[src/rtl/page_q_pkg.sv]
// page_q_pkg: shared definitions for the page input queues.
//   - clog2: ceiling log2 usable in parameter expressions.
//   - Token packing: a stored token is {data, eos}; EOS sits in the LSB.
//   - Parameter legality macros used by the queue modules at elaboration.
`ifndef PAGE_Q_PKG_SV
`define PAGE_Q_PKG_SV

`define PAGE_Q_IS_POW2(x) (((x) >= 2) && (((x) & ((x) - 1)) == 0))
`define PAGE_Q_SLACK_OK(s, d) (((s) >= 0) && ((s) < (d)))

package page_q_pkg;

  localparam int TOK_EOS_BIT  = 0;
  localparam int TOK_DATA_LSB = 1;

  function automatic int clog2(input int value);
    int r;
    r = 0;
    for (int i = 0; i < 31; i++) begin
      if ((1 << i) < value) r = i + 1;
    end
    return r;
  endfunction

endpackage

`endif

[src/rtl/page_qin_chan.sv]
// page_qin_chan: one channel of the page input queue.
// A DEPTH-entry circular FIFO of {data, eos} tokens with registered occupancy,
// back-pressure that leaves SLACK entries of headroom, a sticky end-of-stream
// flag and a sticky overflow flag.
// Ports:
//   clock, reset            : clock, synchronous active-high reset
//   in_d, in_e, in_v, in_b  : producer side (data, eos, valid, back-pressure)
//   out_d, out_e, out_v, out_b : consumer side (head data, eos, valid, stall)
//   count                   : current occupancy
//   eos_seen                : set when an eos token is dequeued
//   ovf                     : set when a token arrives with no room for it
module page_qin_chan
  import page_q_pkg::*;
#(
  parameter int W     = 16,
  parameter int DEPTH = 16,
  parameter int SLACK = 0,
  parameter int CW    = $clog2(DEPTH + 1)
) (
  input  logic          clock,
  input  logic          reset,
  input  logic [W-1:0]  in_d,
  input  logic          in_e,
  input  logic          in_v,
  output logic          in_b,
  output logic [W-1:0]  out_d,
  output logic          out_e,
  output logic          out_v,
  input  logic          out_b,
  output logic [CW-1:0] count,
  output logic          eos_seen,
  output logic          ovf
);

  localparam int AW = clog2(DEPTH);
  localparam int TW = W + 1;

  if (!`PAGE_Q_IS_POW2(DEPTH)) begin : g_bad_depth
    $error("page_qin_chan: DEPTH must be a power of two >= 2");
  end
  if (!`PAGE_Q_SLACK_OK(SLACK, DEPTH)) begin : g_bad_slack
    $error("page_qin_chan: SLACK must satisfy 0 <= SLACK < DEPTH");
  end

  logic [TW-1:0] mem [DEPTH];
  logic [AW-1:0] wptr;
  logic [AW-1:0] rptr;
  logic [TW-1:0] tok_in;
  logic [TW-1:0] head;
  logic          full;
  logic          deq;
  logic          enq;
  logic          drop;

  assign tok_in[TOK_EOS_BIT]      = in_e;
  assign tok_in[TOK_DATA_LSB +: W] = in_d;

  assign head  = mem[rptr];
  assign out_v = (count != '0);
  assign out_d = head[TOK_DATA_LSB +: W];
  assign out_e = head[TOK_EOS_BIT];

  assign full = (count == CW'(DEPTH));
  assign deq  = out_v & ~out_b;
  // A full queue still accepts when the head leaves on the same edge; the
  // write lands in the slot being vacated (wptr == rptr when full).
  assign enq  = in_v & ~(full & ~deq) & ~reset;
  assign drop = in_v & full & ~deq;

  assign in_b = reset | (count >= CW'(DEPTH - SLACK));

  // Storage is not reset; only the pointers and count define what is valid.
  always_ff @(posedge clock) begin
    if (enq) mem[wptr] <= tok_in;
  end

  always_ff @(posedge clock) begin
    if (reset) begin
      wptr     <= '0;
      rptr     <= '0;
      count    <= '0;
      eos_seen <= 1'b0;
      ovf      <= 1'b0;
    end else begin
      if (enq) wptr <= wptr + AW'(1);
      if (deq) begin
        rptr <= rptr + AW'(1);
        if (out_e) eos_seen <= 1'b1;
      end
      if (drop) ovf <= 1'b1;
      if (enq & ~deq)      count <= count + CW'(1);
      else if (deq & ~enq) count <= count - CW'(1);
    end
  end

endmodule

[src/rtl/page_multi_qin.sv]
// page_multi_qin: NCH independent page input queues.
// Slices the packed channel buses and instantiates one page_qin_chan per
// channel; there is no interaction between channels.
// Ports (channel c occupies slice c of each bus):
//   clock, reset               : clock, synchronous active-high reset
//   qin_d [NCH*W], qin_e, qin_v, qin_b   : producer side
//   qout_d [NCH*W], qout_e, qout_v, qout_b : consumer side
//   count [NCH*CW]             : per-channel occupancy
//   eos_seen, ovf              : per-channel sticky flags
module page_multi_qin
  import page_q_pkg::*;
#(
  parameter int NCH   = 1,
  parameter int W     = 16,
  parameter int DEPTH = 16,
  parameter int SLACK = 0,
  parameter int CW    = $clog2(DEPTH + 1)
) (
  input  logic              clock,
  input  logic              reset,
  input  logic [NCH*W-1:0]  qin_d,
  input  logic [NCH-1:0]    qin_e,
  input  logic [NCH-1:0]    qin_v,
  output logic [NCH-1:0]    qin_b,
  output logic [NCH*W-1:0]  qout_d,
  output logic [NCH-1:0]    qout_e,
  output logic [NCH-1:0]    qout_v,
  input  logic [NCH-1:0]    qout_b,
  output logic [NCH*CW-1:0] count,
  output logic [NCH-1:0]    eos_seen,
  output logic [NCH-1:0]    ovf
);

  if (!`PAGE_Q_IS_POW2(DEPTH)) begin : g_bad_depth
    $error("page_multi_qin: DEPTH must be a power of two >= 2");
  end
  if (!`PAGE_Q_SLACK_OK(SLACK, DEPTH)) begin : g_bad_slack
    $error("page_multi_qin: SLACK must satisfy 0 <= SLACK < DEPTH");
  end

  for (genvar c = 0; c < NCH; c++) begin : g_chan
    page_qin_chan #(
      .W     (W),
      .DEPTH (DEPTH),
      .SLACK (SLACK),
      .CW    (CW)
    ) u_chan (
      .clock    (clock),
      .reset    (reset),
      .in_d     (qin_d[c*W +: W]),
      .in_e     (qin_e[c]),
      .in_v     (qin_v[c]),
      .in_b     (qin_b[c]),
      .out_d    (qout_d[c*W +: W]),
      .out_e    (qout_e[c]),
      .out_v    (qout_v[c]),
      .out_b    (qout_b[c]),
      .count    (count[c*CW +: CW]),
      .eos_seen (eos_seen[c]),
      .ovf      (ovf[c])
    );
  end

endmodule

[config.mk]
export PLATFORM = asap7
export DESIGN_NAME = page_multi_qin
export DESIGN_NICKNAME = d
export VERILOG_FILES = /design/src/rtl/page_q_pkg.sv /design/src/rtl/page_qin_chan.sv /design/src/rtl/page_multi_qin.sv
export SDC_FILE = /design/constraint.sdc
export NUM_CORES = 1
export LEC_CHECK = 0
export ABC_AREA = 1
export BUFFER_PORTS_ARGS = -buffer_cell BUFx2_ASAP7_75t_R
export CORE_ASPECT_RATIO = 0.75
export CORE_MARGIN = 2
export CORE_UTILIZATION = 30
export CORNER = WC
export CTS_CLUSTER_SIZE = 8
export DETAILED_ROUTE_END_ITERATION = 10
export GPL_TIMING_DRIVEN = 1
export HOLD_SLACK_MARGIN = 12.0
export MAX_ROUTING_LAYER = M5
export PLACE_DENSITY = 0.45
export SYNTH_ARGS = -nofsm -noshare
export SYNTH_HDL_FRONTEND = slang
export SYNTH_SLANG_ARGS = --single-unit
export TNS_END_PERCENT = 50
[constraint.sdc]
# times in ps, capacitances in fF
create_clock -name clock -period 660 [get_ports clock]
set_input_delay 132 -clock clock [delete_from_list [all_inputs] [get_ports clock]]
set_output_delay 132 -clock clock [all_outputs]
set_load 10 [all_outputs]
==> results of run 1 <==
stage by stage:
step | cells | utilization [%] | hold WS (ps)
4_1_cts | 2050 | 33.8 | 47.9
6_report | 2059 | 34.0 | 54.8
5_1_grt | 2059 | 34.0 | 51.7
3_3_place_gp | 1981 | 30.9 | 83.8
3_5_place_dp | 1981 | 30.9 | 84.6
2_1_floorplan | 1803 | - | 75.7
area by class of cell:
class	count	area, µm²	share of cell area, %
Tap cell	216	6.30	2.54
Sequential cell	291	84.9	34.3
Clock buffer	53	14.7	5.91
Timing Repair Buffer	149	18.4	7.41
Multi-Input combinational cell	1036	109	44.2
Inverter	314	14.1	5.70
cell usage after synthesis, types with 4 or more instances:
cell / n
BUFx2_ASAP7_75t_R: 85
NAND2x1_ASAP7_75t_R: 55
INVx1_ASAP7_75t_R: 310
BUFx6f_ASAP7_75t_R: 13
BUFx3_ASAP7_75t_R: 36
OAI21x1_ASAP7_75t_R: 524
AND3x1_ASAP7_75t_R: 37
OAI22x1_ASAP7_75t_R: 17
NOR2x1_ASAP7_75t_R: 29
OR3x1_ASAP7_75t_R: 18
OA21x2_ASAP7_75t_R: 35
AOI21x1_ASAP7_75t_R: 11
BUFx12f_ASAP7_75t_R: 4
DFFHQNx1_ASAP7_75t_R: 291
BUFx4_ASAP7_75t_R: 6
BUFx4f_ASAP7_75t_R: 18
AO21x1_ASAP7_75t_R: 260
AND2x2_ASAP7_75t_R: 29
NAND2x2_ASAP7_75t_R: 7
worst max-delay path: stages, from the launching register on:
cell and delay (ps):
DFFHQNx3_ASAP7_75t_R 116, BUFx12f_ASAP7_75t_R 44, BUFx12f_ASAP7_75t_R 37, AND2x4_ASAP7_75t_R 46, OA21x2_ASAP7_75t_R 35, AO21x1_ASAP7_75t_R 38
OAI22x1_ASAP7_75t_R 32, BUFx6f_ASAP7_75t_R 43
routing by layer:
layer	share of wire (%)	wire length (µm)	up-vias	global-route usage, %
M7	0	0	-	-
M6	0	0	0	-
M5	2.0	127	0	1.26
M4	5.6	355	117	1.32
M3	48	3050	655	15.2
M2	45	2840	9086	18.8
M1	-	-	5930	-
sequential cells by signal (all words and copies together), names as in the netlist, named ones only:
name	count
g_chan.u_chan.ovf	1
g_chan.u_chan.rptr	4
g_chan.u_chan.mem	272
g_chan.u_chan.eos_seen	1
g_chan.u_chan.wptr	4
g_chan.u_chan.count	5
logic make-up after synthesis:
family | after synthesis | synth area share (%)
simple gates | 181 | 7.45
buf+inv | 476 | 12.9
xor+xnor | 2 | 0.144
fa+ha+maj | 2 | 0.183
compound gates | 851 | 41.2
flops | 291 | 38.1
final timing paths:
check,from,to,slack [ps]
setup reg to reg,g_chan[0].u_chan.count[3]$_SDFFE_PP0P_,g_chan[0].u_chan.mem[14][8]$_DFFE_PP_,101
hold reg to reg,g_chan[0].u_chan.eos_seen$_SDFFE_PP0P_,g_chan[0].u_chan.eos_seen$_SDFFE_PP0P_,83
setup / recovery,flop,qout_d[14],-22
hold / removal,reset,g_chan[0].u_chan.count[4]$_SDFFE_PP0P_,55
repair_timing:
item,4_1_cts,5_1_grt
pin swaps,12,10
resized for setup,127,16
setup buffers,7,6
gates cloned,9,3
setup endpoints to repair,17,17
power breakdown:
part | total (mW) | leakage [nW] | switching, mW | internal (mW)
logic | 0.528 | 2340 | 0.300 | 0.226
registers | 0.494 | 766 | 0.0202 | 0.473
clock network | 0.545 | 316 | 0.183 | 0.362
==> results.md, run 1 <==
* Mapped Avg Cell Area at 0.124 µm²
* Post-detailed-route via-to-cell ratio at 7.67
* VDD IR-drop max at 2.58 mV
* Post-synthesis to final-layout area growth at 11.2%
* Horizontal die dimension at 35.5 µm
* Fill count at 3464
* Maximum clock skew at final layout at 13.3 ps
* Wire length after detailed routing at 6.37 mm
* Die Y at 27.6 µm
* Violations in the final reports: setup timing
* CP Launch Type: flop
* Setup Total Neg Slack at -114 ps
* Routed via count at 15800
* Fraction of the cycle the final worst path needs at 103%
* Setup violations, final at 13
* Overall Global Routing Usage at 9.84%
* WL per Instance at 3.09 µm
* Number of detailed-routing iterations run before antenna repair at 4
* CTS tree: built
* Die outline area at 979 µm²
* Starting DRC count in detailed routing at 181
* Buffers from clock root to sink, at most at 3
* Worst Path Arrival at 550 ps
* Slew of the pin with the lowest slew margin at 265 ps
* Worst Hold Class: input pin to flop
* Core region area at 729 µm²
* Final instance area at 248 µm²
* Highest fanout seen on the critical path at 42
* Starting density of the core at 30.6%
* Outcome: finished, violations left
* Critical path type: flop to primary output
* Netlist Area Pre-Place at 223 µm²
* Worst skew pair latency at 135 ps
* Sort of element at the end of the critical path: primary output
* Library cell with the largest summed area after synthesis: DFFHQNx1_ASAP7_75t_R
* Power Dens Cells at 6330 nW/µm²
* Vias in the first global route at 14000
* Final GP Congestion at 0.574
* Number of different library cells in the post-synthesis netlist at 30
* Number of sinks handled by clock tree synthesis at 291
* Worst-case setup slack after placement at 67.0 ps
* Cell count after synthesis at 1803
* Fraction of synthesized cell area taken by the top area cell type at 38.1%
* Number of remaining DRC errors at 0
* Row Count at 86
* Net Count, Synth at 1826
* Clock-pin slew reported for the worst setup and hold paths after clock tree synthesis at 15 ps
* Share of async-settable or async-resettable flops after synthesis at 0%
* Leading cell types by total area after synthesis: DFFHQNx1_ASAP7_75t_R 38%, OAI21x1_ASAP7_75t_R 27%, AO21x1_ASAP7_75t_R 10%
* Highest achievable clock rate at 1.47 GHz
* Clock period minus worst slack at 682 ps
* Post-DP Area at 225 µm²
* Pin count of the biggest net entering global routing at 44
* Count of final max-slew check failures at 0
* Wire length of the first global-routing pass at 9.03 mm
* Number of storage elements in the synthesis netlist at 291
* Number of nets still failing antenna checks after routing at 0
* # diodes at 0
* Port Buffer Count at 46
* H-tree Lvls at 2
* Most common library cell in the layout ignoring fill and taps: OAI21x1_ASAP7_75t_R
* Required time of the worst setup path at 528 ps
* Number of buffers inserted by hold repair at cts at 0
* Most used cells in the layout excluding fill and tap cells: 524 x OAI21x1_ASAP7_75t_R, 306 x INVx1_ASAP7_75t_R, 288 x DFFHQNx1_ASAP7_75t_R, 260 x AO21x1_ASAP7_75t_R, 77 x BUFx2_ASAP7_75t_R
* Number of cells on the worst hold path at 4
* Worst path setup slack after routing at -21.8 ps
* Share of cells above drive strength 1 at 15.7%
* Setup repair after global routing missed its margin: true
* Library cell used as clock root buffer: BUFx8_ASAP7_75t_R
* # nets final at 1857
* HPWL after detailed placement at 3.58 mm
* Worst Reg2Reg Path Length in Cells at 10
* Max-Slew Margin vs Limit at 17.1%
* Pwr Total at 1.57 mW
* Number of endpoints with negative hold slack in the final report at 0
* Share of the yosys chip area belonging to registers at 38.1%
* Total clock buffers created by CTS at 42
* Synth Flop Type: DFFHQNx1_ASAP7_75t_R
* Total of max-cap violations at 0
* Synthesis warning total at 1
* Static leakage at 3420 nW
* Count of boundary I/O pins at 47
* Leftover overflow at the end of global routing at 0
No activity file was read; power rests on OpenSTA's default activity.
==> run 2, diff against run 1 <==
ABC_AREA = unset   (was 1)
CTS_CLUSTER_SIZE = 20   (was 8)
TNS_END_PERCENT = 20   (was 50)
==> results.md, run 2 <==
* Cell family with most CP delay: compound AO/OA/AOI/OAI gates (was buffers and inverters)
* Number of remaining DRC errors at 0 (unchanged)
* Port Buffer Count at 46 (unchanged)
* Fill count at 3026 (was 3464)
* Post-synthesis to final-layout area growth at 6.59% (was 11.2%)
* Number of cells on the worst hold path at 2 (was 4)
* Synth cell count leaders: 291 x DFFHQNx1_ASAP7_75t_R, 245 x AO21x1_ASAP7_75t_R, 223 x NAND2x1_ASAP7_75t_R, 170 x NOR2x1_ASAP7_75t_R, 147 x INVx1_ASAP7_75t_R (was 524 x OAI21x1_ASAP7_75t_R, 310 x INVx1_ASAP7_75t_R, 291 x DFFHQNx1_ASAP7_75t_R, 260 x AO21x1_ASAP7_75t_R, 85 x BUFx2_ASAP7_75t_R)
* Total clock buffers created by CTS at 18 (was 42)
* Worst Path Arrival at 571 ps (was 550 ps)
* Pwr Total at 1.42 mW (was 1.57 mW)
* Highest achievable clock rate at 1.42 GHz (was 1.47 GHz)
* Mapped Avg Cell Area at 0.125 µm² (was 0.124 µm²)
* Hold wc startpoint: reset (unchanged)
* Leftover overflow at the end of global routing at 0 (unchanged)
* Number of detailed-routing iterations run before antenna repair at 4 (unchanged)
* Sequential Area at 84.9 µm² (unchanged)
* Clock period minus worst slack at 703 ps (was 682 ps)
* Buffers from clock root to sink, at most at 3 (unchanged)
* Starting DRC count in detailed routing at 311 (was 181)
* Setup repair after global routing missed its margin: true (unchanged)
* Number of different library cells in the post-synthesis netlist at 32 (was 30)
* Worst skew pair latency at 127 ps (was 135 ps)
* # diodes at 0 (unchanged)
* Combined buffer and inverter count along the critical path at 3 (unchanged)
* Clock-pin slew reported for the worst setup and hold paths after clock tree synthesis at 24 ps (was 15 ps)
* Total area of multi-input combinational cells at 95.7 µm² (was 109 µm²)
* Library cell with the largest summed area after synthesis: DFFHQNx1_ASAP7_75t_R (unchanged)
* Violations in the final reports: setup timing (unchanged)
* Flip-flop count of the largest register, all copies and words added at 272 (unchanged)
* Worst Hold Class: input pin to flop (unchanged)
* Wire length of the first global-routing pass at 6.92 mm (was 9.03 mm)
* Number of nets still failing antenna checks after routing at 0 (unchanged)
* Most used cells in the layout excluding fill and tap cells: 288 x DFFHQNx1_ASAP7_75t_R, 242 x AO21x1_ASAP7_75t_R, 223 x NAND2x1_ASAP7_75t_R, 170 x NOR2x1_ASAP7_75t_R, 144 x INVx1_ASAP7_75t_R (was 524 x OAI21x1_ASAP7_75t_R, 306 x INVx1_ASAP7_75t_R, 288 x DFFHQNx1_ASAP7_75t_R, 260 x AO21x1_ASAP7_75t_R, 77 x BUFx2_ASAP7_75t_R)
* Library cell used as clock root buffer: BUFx8_ASAP7_75t_R (unchanged)
* Wire length after detailed routing at 4.80 mm (was 6.37 mm)
* Power Dens Cells at 6670 nW/µm² (was 6330 nW/µm²)
* Required time of the worst setup path at 528 ps (about the same)
* Cell-by-cell trace of the critical path: BUFx12f > BUFx12f > OA211x2 > OA21x2 > AO21x1 > AO21x1 > BUFx6f (was BUFx12f > BUFx12f > AND2x4 > OA21x2 > AO21x1 > OAI22x1 > BUFx6f)
* Slowest CP cell: DFFHQNx3_ASAP7_75t_R (unchanged)
* Count of boundary I/O pins at 47 (unchanged)
* Number of endpoints with negative hold slack in the final report at 0 (unchanged)
* Max-Slew Margin vs Limit at 19.0% (was 17.1%)
* H-tree Lvls at 1 (was 2)
* Largest reg by FF count: g_chan.u_chan.mem (unchanged)
* Number of sinks handled by clock tree synthesis at 291 (unchanged)
* Worst hold endpoint: g_chan[0].u_chan.count[3]$_SDFFE_PP0P_ (was g_chan[0].u_chan.count[4]$_SDFFE_PP0P_)
* Row Count at 82 (was 86)
* Share of the yosys chip area belonging to registers at 42.6% (was 38.1%)
* FF-to-FF Start: g_chan[0].u_chan.count[1]$_SDFFE_PP0P_ (was g_chan[0].u_chan.count[3]$_SDFFE_PP0P_)
* Die Y at 26.3 µm (was 27.6 µm)
* Worst Reg2Reg Path Length in Cells at 10 (unchanged)
* Synthesis warning total at 1 (unchanged)
* Pin count of the biggest net entering global routing at 45 (was 44)
* Share of async-settable or async-resettable flops after synthesis at 0% (unchanged)
* Post-DP Area at 202 µm² (was 225 µm²)
* Cell with the most instances after synthesis: DFFHQNx1_ASAP7_75t_R (was OAI21x1_ASAP7_75t_R)
* Reg2reg setup slack at 79 ps (was 101 ps)
* Fraction of the cycle the final worst path needs at 107% (was 103%)
* WL per Instance at 2.68 µm (was 3.09 µm)
* Count of final max-slew check failures at 0 (unchanged)
* Highest fanout seen on the critical path at 42 (unchanged)
* Net Count, Synth at 1613 (was 1826)
* Leading cell types by total area after synthesis: DFFHQNx1_ASAP7_75t_R 43%, AO21x1_ASAP7_75t_R 11%, NAND2x1_ASAP7_75t_R 9.8% (was DFFHQNx1_ASAP7_75t_R 38%, OAI21x1_ASAP7_75t_R 27%, AO21x1_ASAP7_75t_R 10%)
* Regs by FF count: g_chan.u_chan.mem: 272 flops, g_chan.u_chan.count: 5 flops (unchanged)
* Starting density of the core at 30.3% (was 30.6%)
* Die outline area at 889 µm² (was 979 µm²)
* Total of max-cap violations at 0 (unchanged)
* Horizontal die dimension at 33.8 µm (was 35.5 µm)
* Setup violations, final at 17 (was 13)
* Critical path type: flop to primary output (unchanged)
* Maximum clock skew at final layout at 13.2 ps (was 13.3 ps)
* Maximum cell stage delay along the critical path at 116 ps (about the same)
* CP Launch Type: flop (unchanged)
* Sort of element at the end of the critical path: primary output (unchanged)
* Endpoint of the lowest-slack register-to-register path: g_chan[0].u_chan.count[3]$_SDFFE_PP0P_ (was g_chan[0].u_chan.mem[14][8]$_DFFE_PP_)
* Synth Flop Type: DFFHQNx1_ASAP7_75t_R (unchanged)
* Overall Global Routing Usage at 8.04% (was 9.84%)
* Routed via count at 13100 (was 15800)
* Outcome: finished, violations left (unchanged)
* Final instance area at 212 µm² (was 248 µm²)
* Number of buffers inserted by hold repair at cts at 0 (unchanged)
* Number of storage elements in the synthesis netlist at 291 (unchanged)
* Vias in the first global route at 11500 (was 14000)
* CTS tree: built (unchanged)
* # nets final at 1601 (was 1857)
* Worst path setup slack after routing at -43.2 ps (was -21.8 ps)
* Post-detailed-route via-to-cell ratio at 7.31 (was 7.67)
* Share of cells above drive strength 1 at 26.8% (was 15.7%)
* Slew of the pin with the lowest slew margin at 259 ps (was 265 ps)
* HPWL after detailed placement at 2.94 mm (was 3.58 mm)
* Static leakage at 2750 nW (was 3420 nW)
* Cell count after synthesis at 1590 (was 1803)
* VDD IR-drop max at 2.49 mV (was 2.58 mV)
* Core region area at 658 µm² (was 729 µm²)
* Netlist Area Pre-Place at 199 µm² (was 223 µm²)
* Fraction of synthesized cell area taken by the top area cell type at 42.6% (was 38.1%)
* Most common library cell in the layout ignoring fill and taps: DFFHQNx1_ASAP7_75t_R (was OAI21x1_ASAP7_75t_R)
* Final GP Congestion at 0.574 (about the same)
run 2: worst max path at each step:
stage | slack (ps) | endpoint | cells past startpoint
2_1_floorplan | 92 | qout_d[10] | 8
3_3_place_gp | 51 | qout_d[14] | 8
3_5_place_dp | 53 | qout_d[14] | 8
4_1_cts | -47 | qout_d[3] | 8
5_1_grt | -56 | qout_d[13] | 8
6_report | -43 | qout_d[10] | 7
run 2: cell families after synthesis:
kind of cell,share of synthesized area (%)
AOI/OAI and AO/OA,25.0
and+or+nand+nor,22.4
DFF,42.6
buffers and inverters,9.43
xor gates and xnor gates,0.402
adders and majority gates,0.205
run 2: area by class of cell:
type | count | share of cell area [%]
multi-input combinational | 1016 | 45.0
inverter | 149 | 3.13
tap | 206 | 2.83
clock buffer | 28 | 3.14
timing repair buffer | 102 | 5.87
sequential | 291 | 40.0
run 2: where the power goes:
| group | internal (mW) | switching [mW] | leakage, nW |
|---|---|---|---|
| clock network | 0.163 | 0.143 | 141 |
| registers | 0.490 | 0.0371 | 939 |
| logic | 0.278 | 0.304 | 1670 |
| total | 0.931 | 0.484 | 2750 |
run 2: repair_timing:
| item | 4_1_cts | 5_1_grt |
|---|---|---|
| setup buffers | 2 | 1 |
| endpoints found under the setup margin | 17 | 17 |
| pin swaps | 0 | 29 |
| resized for setup | 57 | 39 |
| cloned | 1 | 3 |
run 2: worst reg2reg max path, delay by kind of cell, from the launching register on:
kind | cells | stage delay (ps)
simple gates | 4 | 241
fa+ha+maj | 2 | 130
flops | 1 | 109
buf+inv | 2 | 45
compound gates | 2 | 39
run 2: layer usage:
layer	GRT usage [%]	vias to the layer above	wire [µm]
M1	-	5182	-
M2	16.6	7472	2390
M3	11.1	399	2070
M4	1.44	51	250
M5	0.907	0	91
M6	-	0	0
M7	-	-	0
run 2: stage by stage:
step	util (%)	TNS (ps)	instances	hold WS (ps)	setup WS, ps
floorplan	-	0	1590	75.1	91.6
global placement	30.7	0	1757	78.6	50.6
detailed placement	30.7	0	1757	79.1	53.1
CTS	32.0	-708	1788	20.0	-47.3
global route	32.3	-873	1792	17.6	-56.4
finish	32.3	-605	1792	24.7	-43.2
==> run 3, diff against run 2 <==
SKIP_CTS_REPAIR_TIMING = 1   (was unset)
==> results.md, run 3 (synthesis results as in run 2) <==
* Largest reg by FF count: g_chan.u_chan.mem (unchanged)
* Number of detailed-routing iterations run before antenna repair at 4 (unchanged)
* Horizontal die dimension at 33.8 µm (unchanged)
* Vias in the first global route at 11400 (was 11500)
* # nets final at 1601 (unchanged)
* Total area of multi-input combinational cells at 95.7 µm² (about the same)
* Crit path top cell by count: AO21x1_ASAP7_75t_R
* Total clock buffers created by CTS at 18 (unchanged)
* Part of the power in combinational logic at 41.2% (about the same)
* Highest fanout seen on the critical path at 42 (unchanged)
* Switching share of total power at 34.2% (about the same)
* CTS tree: built (unchanged)
* Fraction of the cycle the final worst path needs at 107% (about the same)
* Slowest CP cell: DFFHQNx3_ASAP7_75t_R (unchanged)
* Number of nets still failing antenna checks after routing at 0 (unchanged)
* Most used cells in the layout excluding fill and tap cells: 288 x DFFHQNx1_ASAP7_75t_R, 242 x AO21x1_ASAP7_75t_R, 222 x NAND2x1_ASAP7_75t_R, 170 x NOR2x1_ASAP7_75t_R, 144 x INVx1_ASAP7_75t_R (was 288 x DFFHQNx1_ASAP7_75t_R, 242 x AO21x1_ASAP7_75t_R, 223 x NAND2x1_ASAP7_75t_R, 170 x NOR2x1_ASAP7_75t_R, 144 x INVx1_ASAP7_75t_R)
* Grt M4 use at 1.40% (was 1.44%)
* Row Count at 82 (unchanged)
* Register share of total power at 37.2% (about the same)
* Max-Slew Margin vs Limit at 18.2% (was 19.0%)
* Post-detailed-route via-to-cell ratio at 7.32 (was 7.31)
* Critical path type: flop to primary output (unchanged)
* M4 wire len at 267 µm (was 250 µm)
* Maximum cell stage delay along the critical path at 113 ps (was 116 ps)
* Outcome: finished, violations left (unchanged)
* Starting density of the core at 30.3% (unchanged)
* Worst-case setup slack after placement at 53.1 ps (unchanged)
* HPWL after detailed placement at 2.94 mm (unchanged)
* Number of standard cells in the layout, taps in and fillers out at 1792 (unchanged)
* Count of boundary I/O pins at 47 (unchanged)
* Setup Total Neg Slack at -589 ps (was -605 ps)
* Clock period minus worst slack at 707 ps (was 703 ps)
* Cell-by-cell trace of the critical path: BUFx6f > BUFx12f > OA211x2 > OA21x2 > AO21x1 > AO21x1 > BUFx4f (was BUFx12f > BUFx12f > OA211x2 > OA21x2 > AO21x1 > AO21x1 > BUFx6f)
* Number of remaining DRC errors at 0 (unchanged)
* Number of placed instances, taps included at 1757 (unchanged)
* Violations in the final reports: setup timing (unchanged)
* Global-route M3 utilization at 11.1% (about the same)
* Power Dens Cells at 6670 nW/µm² (about the same)
* Die outline area at 889 µm² (unchanged)
* Worst path setup slack after routing at -46.7 ps (was -43.2 ps)
* Worst Hold Class: input pin to flop (unchanged)
* Maximum clock skew at final layout at 13.0 ps (was 13.2 ps)
* Share of cells above drive strength 1 at 26.9% (was 26.8%)
* WL per Instance at 2.68 µm (about the same)
* Setup repair after global routing missed its margin: true (unchanged)
* Part of the total power dissipated in the clock network at 21.6% (about the same)
* Clock-pin slew reported for the worst setup and hold paths after clock tree synthesis at 24 ps (about the same)
* Flip-flop count of the largest register, all copies and words added at 272 (unchanged)
* VDD IR-drop max at 2.39 mV (was 2.49 mV)
* Post-synthesis to final-layout area growth at 6.54% (was 6.59%)
* Library cell used as clock root buffer: BUFx8_ASAP7_75t_R (unchanged)
* H-tree Lvls at 1 (unchanged)
* CP Launch Type: flop (unchanged)
* Core region area at 658 µm² (unchanged)
* # diodes at 0 (unchanged)
* Leftover overflow at the end of global routing at 0 (unchanged)
* Highest achievable clock rate at 1.41 GHz (was 1.42 GHz)
* Final instance area at 212 µm² (about the same)
* Number of sinks handled by clock tree synthesis at 291 (unchanged)
* Slew of the pin with the lowest slew margin at 262 ps (was 259 ps)
* Worst skew pair latency at 127 ps (about the same)
* Internal power summed over all cells at 0.930 mW (was 0.931 mW)
* Required time of the worst setup path at 528 ps (about the same)
* Regs by FF count: g_chan.u_chan.mem: 272 flops, g_chan.u_chan.count: 5 flops (unchanged)
* Buffers from clock root to sink, at most at 3 (unchanged)
* Fill count at 3027 (was 3026)
* M3 wirelength from detailed routing at 2.07 mm (unchanged)
* Finished Core Util at 32.3% (about the same)
* Total of max-cap violations at 0 (unchanged)
* Final GP Congestion at 0.574 (unchanged)
* Routed via count at 13100 (about the same)
* Worst Path Arrival at 575 ps (was 571 ps)
* Routed length on M2 at 2.37 mm (was 2.39 mm)
* Sort of element at the end of the critical path: primary output (unchanged)
* Pin count of the biggest net entering global routing at 49 (was 45)
* Port Buffer Count at 46 (unchanged)
* Die Y at 26.3 µm (unchanged)
* Wire length of the first global-routing pass at 6.89 mm (was 6.92 mm)
* Overall Global Routing Usage at 8.00% (was 8.04%)
* Sequential Area at 84.9 µm² (unchanged)
* Starting DRC count in detailed routing at 305 (was 311)
* Top Usage Layer GRT: M2 (unchanged)
* Wire length after detailed routing at 4.80 mm (about the same)
* Net switching power figure at 0.484 mW (about the same)
* M2 GRT Util at 16.6% (about the same)
* Number of endpoints with negative hold slack in the final report at 0 (unchanged)
* Post-DP Area at 202 µm² (unchanged)
* Count of final max-slew check failures at 0 (unchanged)
* Static leakage at 2740 nW (was 2750 nW)
* Setup violations, final at 17 (unchanged)
* Most common library cell in the layout ignoring fill and taps: DFFHQNx1_ASAP7_75t_R (unchanged)
## run 3: power groups by stage
stage | clock [mW] | sequential (mW) | combinational [mW]
after floorplan | 0 | 0.534 | 0.451
after CTS | 0.312 | 0.527 | 0.528
after global placement | 0 | 0.541 | 0.525
after global routing | 0.324 | 0.530 | 0.609
after detailed placement | 0 | 0.540 | 0.525
final | 0.306 | 0.528 | 0.583
## run 3: area by class of cell
type	instances	share of cell area, %
clock buffer	28	3.15
inverter	149	3.13
multi-input combinational	1016	45.1
sequential	291	40.0
tap	206	2.83
timing repair buffer	102	5.80
## run 3: path summary, 6_finish.rpt
path / from / to / slack, ps / cells past startpoint
setup reg to reg: g_chan[0].u_chan.count[1]$_SDFFE_PP0P_ / g_chan[0].u_chan.count[3]$_SDFFE_PP0P_ / 79 / 10
hold reg to reg: g_chan[0].u_chan.eos_seen$_SDFFE_PP0P_ / g_chan[0].u_chan.eos_seen$_SDFFE_PP0P_ / 78 / 1
setup / recovery: flop / qout_d[10] / -47 / 7
hold / removal: reset / g_chan[0].u_chan.eos_seen$_SDFFE_PP0P_ / 24 / 2
## run 3: worst max-delay path, delay by kind of cell (launching register included)
kind / cells / cell delay (ps)
AO/OA/AOI/OAI: 4 / 190
buffers and inverters: 3 / 126
flip-flops: 1 / 113
## run 3: per-layer routing
metal / vias up / part of all wire [%]
M7: - / 0
M6: 0 / 0
M5: 0 / 1.9
M4: 50 / 5.6
M3: 429 / 43
M2: 7465 / 49
M1: 5182 / -
## run 3: per-stage QoR
stage	power (mW)	hold WS [ps]
floorplan	0.985	75.1
global placement	1.07	78.6
detailed placement	1.07	79.1
CTS	1.37	20.0
global route	1.46	17.6
finish	1.42	24.3
